### src/rtl/cam_pkg.sv
// Shared types and helpers for the camera byte-pair capture front end.
package cam_pkg;

  localparam int unsigned BYTE_W = 8;
  localparam int unsigned PX_W   = 16;

  typedef enum logic [1:0] {
    MODE_RGB565 = 2'b00,
    MODE_RGB555 = 2'b01,
    MODE_RGB444 = 2'b10,
    MODE_YUV_Y  = 2'b11
  } cam_mode_e;

  typedef enum logic [1:0] {
    IDLE,
    WAIT_FALL,
    ACTIVE,
    DONE
  } cam_state_e;

  // Bits needed to represent the values 0..n-1 (at least one bit).
  // Column/line counters need cam_bits(max+1); the address needs cam_bits(WIN_W*WIN_H).
  function automatic int unsigned cam_bits(input int unsigned n);
    return (n <= 2) ? 1 : $clog2(n);
  endfunction

endpackage

### src/rtl/cam_capture_if.sv
// Sensor-side byte bus plus frame-buffer-side pixel write bus.
interface cam_capture_if #(
  parameter int unsigned ADDR_W = 17
);
  import cam_pkg::*;

  logic              vsync;
  logic              href;
  logic [BYTE_W-1:0] input_data;
  logic              px_valid;
  logic [PX_W-1:0]   px_data;
  logic [ADDR_W-1:0] px_addr;

  // Environment side: drives the sensor pins, receives pixel writes.
  modport master (
    output vsync, href, input_data,
    input  px_valid, px_data, px_addr
  );

  // Capture block side.
  modport slave (
    input  vsync, href, input_data,
    output px_valid, px_data, px_addr
  );

endinterface

### src/rtl/cam_px_pack.sv
// Combinational byte-pair to 16-bit pixel packer for the four pixel formats.
module cam_px_pack
  import cam_pkg::*;
(
  input  logic [BYTE_W-1:0] b0,
  input  logic [BYTE_W-1:0] b1,
  input  cam_mode_e         mode,
  output logic [PX_W-1:0]   pixel
);

  // Select the packing for the latched format; RGB555 drops the green LSB b1[5].
  always_comb begin
    pixel = '0;
    unique case (mode)
      MODE_RGB565: pixel = {b0, b1};
      MODE_RGB555: pixel = {1'b0, b0[7:3], b0[2:0], b1[7:6], b1[4:0]};
      MODE_RGB444: pixel = {4'h0, b0[3:0], b1};
      MODE_YUV_Y:  pixel = {8'h00, b0};
      default:     pixel = '0;
    endcase
  end

endmodule

### src/rtl/cam_capture.sv
// Camera capture front end: vsync/href framing FSM, byte-pair packing,
// window crop and linear frame-buffer addressing.
module cam_capture
  import cam_pkg::*;
#(
  parameter int unsigned SRC_W  = 320,
  parameter int unsigned SRC_H  = 240,
  parameter int unsigned WIN_W  = 320,
  parameter int unsigned WIN_H  = 240,
  parameter int unsigned ADDR_W = 17,
  parameter int unsigned X_W    = 10,
  parameter int unsigned Y_W    = 9
) (
  input  logic           pclk,
  input  logic           rst,
  input  logic           capture_en,
  cam_capture_if.slave   bus,
  input  logic [1:0]     mode,
  input  logic [X_W-1:0] win_x0,
  input  logic [Y_W-1:0] win_y0,
  output logic           frame_start,
  output logic           frame_done,
  output logic           line_err,
  output logic           frame_err,
  output logic [7:0]     frame_cnt,
  output logic           busy
);

  localparam logic [X_W:0]    SRC_W_C   = (X_W+1)'(SRC_W);
  localparam logic [X_W:0]    WIN_W_C   = (X_W+1)'(WIN_W);
  localparam logic [Y_W:0]    SRC_H_C   = (Y_W+1)'(SRC_H);
  localparam logic [Y_W:0]    WIN_H_C   = (Y_W+1)'(WIN_H);
  localparam logic [ADDR_W:0] PIX_TOTAL = (ADDR_W+1)'(WIN_W * WIN_H);

  cam_state_e state, state_nxt;

  logic              vsync_q, href_q;
  logic              vs_rise, vs_fall, href_fall;
  cam_mode_e         mode_q;
  logic [X_W-1:0]    x0_q;
  logic [Y_W-1:0]    y0_q;
  logic [X_W-1:0]    x;
  logic [Y_W-1:0]    y;
  logic              phase;
  logic [BYTE_W-1:0] b0_q;
  logic [ADDR_W:0]   addr_cnt;
  logic [PX_W-1:0]   pixel;
  logic              px_valid_q;
  logic [PX_W-1:0]   px_data_q;
  logic [ADDR_W-1:0] px_addr_q;

  logic take_byte, take_even, take_odd, line_end, last_line;
  logic x_ok, y_ok, emit, relatch;

  cam_px_pack u_pack (
    .b0    (b0_q),
    .b1    (bus.input_data),
    .mode  (mode_q),
    .pixel (pixel)
  );

  assign vs_rise   = bus.vsync & ~vsync_q;
  assign vs_fall   = ~bus.vsync & vsync_q;
  assign href_fall = ~bus.href & href_q;

  // A vsync rise inside ACTIVE aborts the frame, so it suppresses capture that cycle.
  assign take_byte = (state == ACTIVE) && !vs_rise && bus.href;
  assign take_even = take_byte && !phase;
  assign take_odd  = take_byte && phase;
  assign line_end  = (state == ACTIVE) && !vs_rise && href_fall;
  assign last_line = (({1'b0, y} + 1'b1) == SRC_H_C);

  assign x_ok = ({1'b0, x} >= {1'b0, x0_q}) && ({1'b0, x} < ({1'b0, x0_q} + WIN_W_C));
  assign y_ok = ({1'b0, y} >= {1'b0, y0_q}) && ({1'b0, y} < ({1'b0, y0_q} + WIN_H_C));
  assign emit = take_odd && x_ok && y_ok && (addr_cnt < PIX_TOTAL);

  assign relatch = ((state == IDLE) && vs_rise && capture_en) ||
                   ((state == ACTIVE) && vs_rise);

  assign bus.px_valid = px_valid_q;
  assign bus.px_data  = px_data_q;
  assign bus.px_addr  = px_addr_q;

  // State register.
  always_ff @(posedge pclk) begin
    if (!rst) state <= IDLE;
    else      state <= state_nxt;
  end

  // Next-state logic for the framing FSM.
  always_comb begin
    state_nxt = state;
    unique case (state)
      IDLE:      if (vs_rise && capture_en) state_nxt = WAIT_FALL;
      WAIT_FALL: if (vs_fall) state_nxt = ACTIVE;
      ACTIVE: begin
        if (vs_rise)                    state_nxt = WAIT_FALL;
        else if (line_end && last_line) state_nxt = DONE;
      end
      DONE:      state_nxt = IDLE;
      default:   state_nxt = IDLE;
    endcase
  end

  // State-decoded outputs.
  always_comb begin
    busy       = 1'b0;
    frame_done = 1'b0;
    unique case (state)
      WAIT_FALL: busy = 1'b1;
      ACTIVE:    busy = 1'b1;
      DONE:      frame_done = 1'b1;
      default:   ;
    endcase
  end

  // Edge history, config latch, line/pixel counters and registered pixel output.
  always_ff @(posedge pclk) begin
    if (!rst) begin
      vsync_q     <= 1'b0;
      href_q      <= 1'b0;
      mode_q      <= MODE_RGB565;
      x0_q        <= '0;
      y0_q        <= '0;
      x           <= '0;
      y           <= '0;
      phase       <= 1'b0;
      b0_q        <= '0;
      addr_cnt    <= '0;
      px_valid_q  <= 1'b0;
      px_data_q   <= '0;
      px_addr_q   <= '0;
      frame_start <= 1'b0;
      line_err    <= 1'b0;
      frame_err   <= 1'b0;
      frame_cnt   <= '0;
    end else begin
      vsync_q     <= bus.vsync;
      href_q      <= bus.href;
      px_valid_q  <= emit;
      frame_start <= take_even && (x == '0) && (y == '0);
      line_err    <= line_end && (({1'b0, x} != SRC_W_C) || phase);
      frame_err   <= (state == ACTIVE) && vs_rise;

      if (relatch) begin
        mode_q <= cam_mode_e'(mode);
        x0_q   <= win_x0;
        y0_q   <= win_y0;
      end

      if (state != ACTIVE) begin
        x        <= '0;
        y        <= '0;
        phase    <= 1'b0;
        addr_cnt <= '0;
      end else begin
        if (take_even) begin
          b0_q  <= bus.input_data;
          phase <= 1'b1;
        end
        // x saturates so an over-long line cannot wrap back into the window.
        if (take_odd) begin
          phase <= 1'b0;
          if (x != '1) x <= x + 1'b1;
        end
        if (emit) begin
          px_data_q <= pixel;
          px_addr_q <= addr_cnt[ADDR_W-1:0];
          addr_cnt  <= addr_cnt + 1'b1;
        end
        if (line_end) begin
          x     <= '0;
          phase <= 1'b0;
          y     <= y + 1'b1;
        end
      end

      if (state == DONE) frame_cnt <= frame_cnt + 1'b1;
    end
  end

endmodule

### src/flat_wrapper.sv
// flat-port wrapper written by rule: the top's interface ports become plain ports
module cam_capture_flat import cam_pkg::*;
#(
  parameter int unsigned SRC_W  = 320,
  parameter int unsigned SRC_H  = 240,
  parameter int unsigned WIN_W  = 320,
  parameter int unsigned WIN_H  = 240,
  parameter int unsigned ADDR_W = 17,
  parameter int unsigned X_W    = 10,
  parameter int unsigned Y_W    = 9
)
  (pclk, rst, capture_en, mode, win_x0, win_y0, frame_start, frame_done, line_err, frame_err, frame_cnt, busy, bus_vsync, bus_href, bus_input_data, bus_px_valid, bus_px_data, bus_px_addr);
  cam_capture_if #(.ADDR_W(ADDR_W)) bus_i ();
  input  logic pclk;
  input  logic rst;
  input  logic capture_en;
  input  logic [1:0] mode;
  input  logic [X_W-1:0] win_x0;
  input  logic [Y_W-1:0] win_y0;
  output logic frame_start;
  output logic frame_done;
  output logic line_err;
  output logic frame_err;
  output logic [7:0] frame_cnt;
  output logic busy;
  input wire logic [$bits(bus_i.vsync)-1:0] bus_vsync;
  input wire logic [$bits(bus_i.href)-1:0] bus_href;
  input wire logic [$bits(bus_i.input_data)-1:0] bus_input_data;
  output wire logic [$bits(bus_i.px_valid)-1:0] bus_px_valid;
  output wire logic [$bits(bus_i.px_data)-1:0] bus_px_data;
  output wire logic [$bits(bus_i.px_addr)-1:0] bus_px_addr;
  assign bus_i.vsync = bus_vsync;
  assign bus_i.href = bus_href;
  assign bus_i.input_data = bus_input_data;
  assign bus_px_valid = bus_i.px_valid;
  assign bus_px_data = bus_i.px_data;
  assign bus_px_addr = bus_i.px_addr;
  cam_capture #(.SRC_W(SRC_W), .SRC_H(SRC_H), .WIN_W(WIN_W), .WIN_H(WIN_H), .ADDR_W(ADDR_W), .X_W(X_W), .Y_W(Y_W)) u_core (.pclk(pclk), .rst(rst), .capture_en(capture_en), .bus(bus_i), .mode(mode), .win_x0(win_x0), .win_y0(win_y0), .frame_start(frame_start), .frame_done(frame_done), .line_err(line_err), .frame_err(frame_err), .frame_cnt(frame_cnt), .busy(busy));
endmodule
### config.mk
export PLATFORM = ihp-sg13g2
export DESIGN_NAME = cam_capture_flat
export DESIGN_NICKNAME = d
export VERILOG_FILES = /design/src/rtl/cam_pkg.sv /design/src/rtl/cam_capture_if.sv /design/src/rtl/cam_px_pack.sv /design/src/rtl/cam_capture.sv /design/src/flat_wrapper.sv
export SDC_FILE = /design/constraint.sdc
export NUM_CORES = 1
export LEC_CHECK = 0
export BUFFER_PORTS_ARGS = -buffer_cell sg13g2_buf_2
export CAP_MARGIN = 20
export CORE_MARGIN = 17
export CORE_UTILIZATION = 50
export CTS_BUF_LIST = sg13g2_buf_4
export DETAILED_ROUTE_END_ITERATION = 8
export GPL_ROUTABILITY_DRIVEN = 0
export PLACE_DENSITY = 0.71
export SETUP_SLACK_MARGIN = 0.2
export SYNTH_ARGS = -nofsm -noshare
export SYNTH_HDL_FRONTEND = slang
export SYNTH_SLANG_ARGS = --single-unit
### constraint.sdc
create_clock -name pclk -period 2.15 [get_ports pclk]
set_clock_uncertainty 0.15 [all_clocks]
set_input_delay 0.3225 -clock pclk [delete_from_list [all_inputs] [get_ports pclk]]
set_output_delay 0.3225 -clock pclk [all_outputs]
set_load 0.05 [all_outputs]
==> metrics, run 1 <==
Total Power ~4600 µW; FMAX 533 MHz; Finish-stage setup viols 0; htree depth 5; Rows 39; worst-path cell chain nor2b_1 -> a21o_1 -> a21oi_1 -> a221oi_1 -> a221oi_1 -> or4_1 -> buf_4 -> buf_4 -> nor3_2 -> mux2_1; final hold violation count 0; die area approximately 35000 µm²; pins over their fanout limit 1; clock sinks roughly 120; largest net degree at the start of global routing 17; total negative setup slack 0 ns; worst slew pin tran 0.371 ns; Final Critical Period around 1.9 ns; CTS clock-pin slew for the worst setup and hold paths about 0.04 ns; grt ovf 0; fillers ~1200; Initial Utilization ~52%; commonest non-fill, non-tap cell in the layout tiehi; vias roughly 5500; initial antenna violation count 0; final worst slack 0.273 ns; core box area about 23000 µm²; critical path's slowest cell or4_1; PD cells roughly 320 nW/µm²; vias per std cell around 5.4; ANT nets after route 0; I/O Buffers 80; Max-slew headroom 85.2%; VDD IR max around 5.2 mV; crit path launch u_core.x[1]$_SDFFE_PP0P_; First-pass DRT Iterations 4; Min-Delay Startpoint bus_vsync; failing checks max-fanout violations; number of CTS-inserted buffers 49; most frequent cells in the layout tiehi (116), dfrbpq_1 (105), buf_2 (88); Detailed Route WL about 22000 µm; Hold WC Path Type in2reg; drt initial violations roughly 290; max cap viols 0; utilization after layout 64.7%; Mapped Avg Cell Area between 15 and 20 µm²; CTS tree built; DIE HEIGHT 187 µm; clk root buf buf_4; DR WL/cell about 21 µm; Slew Limit Fails 0; #FFs+latches synth 116; tap cells 0; Worst EP required about 2.3 ns; RSZ-0062 raised after global routing false; dpl ws about 0.13 ns; clock tree buffer depth 3; worst path bufs/invs 2; Synth Flop Type dfrbpq_1; startpoint type of the worst setup path register; die width around 190 µm; area grow syn2layout 24.3%; num ports 81; placed cell count 920; n_diodes 0; Distinct cells, synth 34; GRT Util Overall 8.43%; Yosys warning count 1; nature of the critical path endpoint register; Leak Pwr between 0.5 and 0.6 µW; first-pass GRT wire length about 35000 µm; Worst R2R Start u_core.x[1]$_SDFFE_PP0P_; kind of critical path reg2reg; share of post-route cells with drive strength above 1 16.6%; DP HPWL around 16000 µm; CP arrival 2.00 ns; Residual DRC 0; final net count about 1000; Mapped Cells between 700 and 800; Cell Area, Synth between 10000 and 15000 µm²; CP top delay family simple AND/OR/NAND/NOR gates; CP max stage delay around 0.26 ns; worst skew pair latency 0.39 ns; Yosys top cell area share approximately half; outcome finished with violations; Seq/Total Area, Yosys between 40% and 50%; fin cells ~1000; crit share post-route between 80% and 90%; top cells by area, synth dfrbpq_1 (49%), mux2_1 (7.1%), a21oi_1 (5.0%); CP Max Fanout 8; Synth area leader dfrbpq_1; vias in the first global route roughly 5700
## report_power, final
group | internal [µW] | switching, µW
Combinational | 103 | 107
Clock | 845 | 617
Sequential | 2940 | 15.1
Total | 3890 | 739
## area by class of cell
type,instances,area [µm²],share of cell area [%]
repair buffers,178,1770,12.2
flip-flops and latches,116,5700,39.2
clock inverters,12,65.3,0.449
multi-input cells,524,5330,36.6
inverters,24,132,0.910
tie cells,116,842,5.78
clock buffers,49,711,4.89
## tightest hold or removal path, stage by stage
cell and delay, ns:
buf_2 0.06, nor2b_1 0.04, a21oi_1 0.09, nor2_1 0.04
## flip-flops by register name, summed over array words and instances, names as in the netlist
signal               cells
u_core.bus.px_addr      17
u_core.addr_cnt         18
u_core.frame_start       1
u_core.x                10
u_core.line_err          1
u_core.b0_q              8
u_core.bus.px_data      16
u_core.y0_q              9
u_core.bus.px_valid      1
u_core.href_q            1
u_core.phase             1
u_core.vsync_q           1
u_core.frame_err         1
u_core.mode_q            2
u_core.frame_cnt         8
u_core.state             2
u_core.y                 9
u_core.x0_q             10
## routing by layer
layer	GRT usage, %	vias up	wire length (µm)
Metal4	0.0513	0	694
Metal2	21.6	2433	11700
Metal3	13.0	134	9360
Metal1	-	2979	-
Metal5	0	-	0
## cells by family (layout without fill, tap and decap cells)
logic type                Yosys count  in the layout  share of synthesized area, %
AOI/OAI and AO/OA                 117            117                          9.65
xor gates and xnor gates           27             27                          3.35
buffers and inverters              86            263                          6.14
DFF                               116            116                          48.5
muxes                              46             46                          7.13
other                               1            116                        0.0620
and+or+nand+nor                   334            334                          25.1
## synth_stat cells (7+ instances only)
cell type / count
a21oi_1: 65
a221oi_1: 7
and2_1: 51
buf_1: 47
buf_2: 7
dfrbpq_1: 116
inv_1: 24
mux2_1: 46
nand2_1: 80
nand2b_1: 43
nand3_1: 16
nand4_1: 11
nor2_1: 55
nor2b_1: 24
nor3_1: 10
nor4_1: 14
o21ai_1: 34
or3_1: 8
xnor2_1: 18
xor2_1: 9
## per-stage QoR
step	area (µm²)	hold slack, ns
5_1_grt	14600	0.00936
6_report	14600	0.0553
2_1_floorplan	12500	0.105
3_3_place_gp	13200	0.122
3_5_place_dp	13200	0.123
4_1_cts	14400	0.0376
## timing repair
action,in CTS,in global routing
setup endpoints to repair,32,42
resized for setup,5,28
setup buffers,1,10
hold buffers,27,0
pin swaps,3,5
hold endpoints to repair,26,0
## final timing paths
check	endpoint	slack [ns]	cells past startpoint
hold reg to reg	u_core.addr_cnt[17]$_SDFFE_PP0P_	0.13	1
hold / removal	u_core.state[1]$_SDFFE_PN0P_	0.06	4
setup reg to reg	u_core.addr_cnt[15]$_SDFFE_PP0P_	0.27	10
setup / recovery	u_core.addr_cnt[15]$_SDFFE_PP0P_	0.27	10
Note: power is estimated with default switching activity, not from simulation.
==> run 2, diff against run 1 <==
Settings changed: CTS_BUF_LIST sg13g2_buf_4 to sg13g2_buf_4 sg13g2_buf_8.
==> metrics, run 2 (synthesized netlist as in run 1, its figures left out) <==
reg-to-reg endpoint u_core.addr_cnt[15]$_SDFFE_PP0P_ (unchanged); R2R depth 10 (unchanged); crit share post-route 86.7% (was 87.3%); FMAX 536 MHz (was 533 MHz); DP HPWL 16100 µm (unchanged); kind of critical path reg2reg (unchanged); nature of the critical path endpoint register (unchanged); CTS tree built (unchanged); final net count 1010 (was 1043); num ports 81 (unchanged); sequential fraction of design power 53.0% (was 63.9%); Detailed Route WL 21100 µm (was 21800 µm); CP arrival 1.90 ns (was 2.00 ns); number of CTS-inserted buffers 49 (unchanged); Initial Utilization 52.0% (unchanged); Clk pwr share 43.8% (was 31.6%); commonest non-fill, non-tap cell in the layout tiehi (unchanged); Min-Delay Startpoint win_x0[3] (was bus_vsync); I/O Buffers 80 (unchanged); CP Max Fanout 8 (unchanged); first-pass GRT wire length 33900 µm (was 34700 µm); clock sinks 116 (unchanged); die area 35000 µm² (unchanged); worst slew pin tran 0.384 ns (was 0.371 ns); worst skew pair latency 0.30 ns (was 0.39 ns); PD cells 386 nW/µm² (was 318 nW/µm²); failing checks max-fanout violations (unchanged); final hold violation count 0 (unchanged); drt initial violations 253 (was 289); First-pass DRT Iterations 4 (unchanged); htree depth 5 (unchanged); Final Critical Period 1.86 ns (was 1.88 ns); Leak Pwr 0.580 µW (was 0.568 µW); total negative setup slack 0 ns (unchanged); Total Power 5600 µW (was 4630 µW); max cap viols 0 (unchanged); fillers 1144 (was 1157); Worst R2R Start u_core.state[1]$_SDFFE_PN0P_ (was u_core.x[1]$_SDFFE_PP0P_); largest net degree at the start of global routing 17 (unchanged); share of post-route cells with drive strength above 1 16.6% (about the same); worst hold path stage count 3 (was 4); Slew Limit Fails 0 (unchanged); area grow syn2layout 23.9% (was 24.3%); most frequent cells in the layout tiehi (116), dfrbpq_1 (107), buf_2 (85) (was tiehi (116), dfrbpq_1 (105), buf_2 (88)); Hold WC Path Type in2reg (unchanged); Min-Delay Endpoint u_core.x0_q[3]$_SDFFE_PN0P_ (was u_core.state[1]$_SDFFE_PN0P_); VDD IR max 7.54 mV (was 5.24 mV); Rows 39 (unchanged); clock tree buffer depth 3 (unchanged); grt ovf 0 (unchanged); NetSw 887 µW (was 739 µW); GRT Util Overall 8.24% (was 8.43%); n_diodes 0 (unchanged); ANT nets after route 0 (unchanged); max reg flops 18 (unchanged); hold_buf cts 0 (was 27); Worst EP required 2.18 ns (was 2.27 ns); tap cells 0 (unchanged); pins over their fanout limit 1 (unchanged); r2r setup slk 0.29 ns (was 0.27 ns); clk root buf buf_8 (was buf_4); startpoint type of the worst setup path register (unchanged); most flop-heavy register u_core.addr_cnt (unchanged); DIE HEIGHT 187 µm (unchanged); Net Sw Frac 15.9% (was 16.0%); Max-slew headroom 84.7% (was 85.2%); vias per std cell 5.44 (about the same); RSZ-0062 raised after global routing true (was false); vias 5367 (was 5546); DR WL/cell 21.4 µm (was 21.3 µm); die width 187 µm (unchanged); Logic pwr share 3.2% (was 4.5%); vias in the first global route 5585 (was 5673); core box area 22500 µm² (unchanged); Pint 4710 µW (was 3890 µW); initial antenna violation count 0 (unchanged); CTS clock-pin slew for the worst setup and hold paths 0.02 ns (was 0.04 ns); Residual DRC 0 (unchanged); Finish-stage setup viols 0 (unchanged); outcome finished with violations (unchanged)
-- run 2: cell count changes in the layout (fill, tap and decap cells not counted) --
cell / delta
buf_2: -3
buf_1: -4
buf_8: +48
dfrbpq_2: -2
nor2b_2: -1
nor2b_1: +1
dfrbpq_1: +2
buf_4: -47
dlygate4sd3_1: -27
-- run 2: metrics by stage --
| step | hold WS (ns) | instance area [µm²] | utilization, % | instances | worst slack, ns |
|---|---|---|---|---|---|
| 3_3_place_gp | 0.122 | 13200 | 58.5 | 920 | 0.164 |
| 3_5_place_dp | 0.123 | 13200 | 58.5 | 920 | 0.127 |
| 2_1_floorplan | 0.105 | 12500 | - | 842 | 0.290 |
| 5_1_grt | 0.0159 | 14500 | 64.5 | 986 | 0.185 |
| 6_report | 0.0386 | 14500 | 64.5 | 986 | 0.285 |
| 4_1_cts | 0.0195 | 14400 | 64.0 | 982 | 0.203 |
-- run 2: per-layer routing --
layer   vias up  wire length (µm)  global-route usage (%)
Metal3       97              9300                    12.9
Metal4        0               568                   0.308
Metal5        -                 0                       0
Metal1     2921                 -                       -
Metal2     2349             11300                    20.5
-- run 2: critical path, stage by stage (launching register included) --
cell      delay (ns)
dfrbpq_2        0.21
nor2b_2         0.12
nand4_1         0.15
a21oi_1         0.12
and4_1          0.18
o21ai_1         0.09
or4_1           0.25
buf_4           0.11
buf_4           0.08
nor3_2          0.12
mux2_1          0.18
-- run 2: worst max path at each step --
stage	from	endpoint	cells after the start
floorplan	bus_vsync	u_core.addr_cnt[15]$_SDFFE_PP0P_	11
global placement	bus_vsync	u_core.addr_cnt[0]$_SDFFE_PP0P_	12
detailed placement	bus_vsync	u_core.addr_cnt[9]$_SDFFE_PP0P_	12
CTS	u_core.x0_q[6]$_SDFFE_PN0P_	u_core.addr_cnt[9]$_SDFFE_PP0P_	11
global route	u_core.state[1]$_SDFFE_PN0P_	u_core.addr_cnt[9]$_SDFFE_PP0P_	11
finish	u_core.state[1]$_SDFFE_PN0P_	u_core.addr_cnt[15]$_SDFFE_PP0P_	10
-- run 2: area by class of cell --
| type | count | area (µm²) | area share (%) |
|---|---|---|---|
| repair buffers | 145 | 1280 | 8.83 |
| inverters | 24 | 132 | 0.913 |
| tie cells | 116 | 842 | 5.80 |
| multi-input cells | 524 | 5330 | 36.7 |
| flip-flops and latches | 116 | 5700 | 39.3 |
| clock inverters | 12 | 65.3 | 0.450 |
| clock buffers | 49 | 1160 | 7.97 |
-- run 2: timing repair --
item | in CTS | in global routing
endpoints found under the setup margin | 29 | 42
pin swaps | 3 | 4
resized for setup | 6 | 22
setup buffers | 1 | 4
-- run 2: power by group through the flow --
stage	Clock [µW]	Combinational, µW	Sequential [µW]
final	2450	178	2970
after global routing	2590	199	2970
after CTS	2480	172	2970
after detailed placement	0	171	2990
after global placement	0	167	2990
after floorplan	0	126	2980
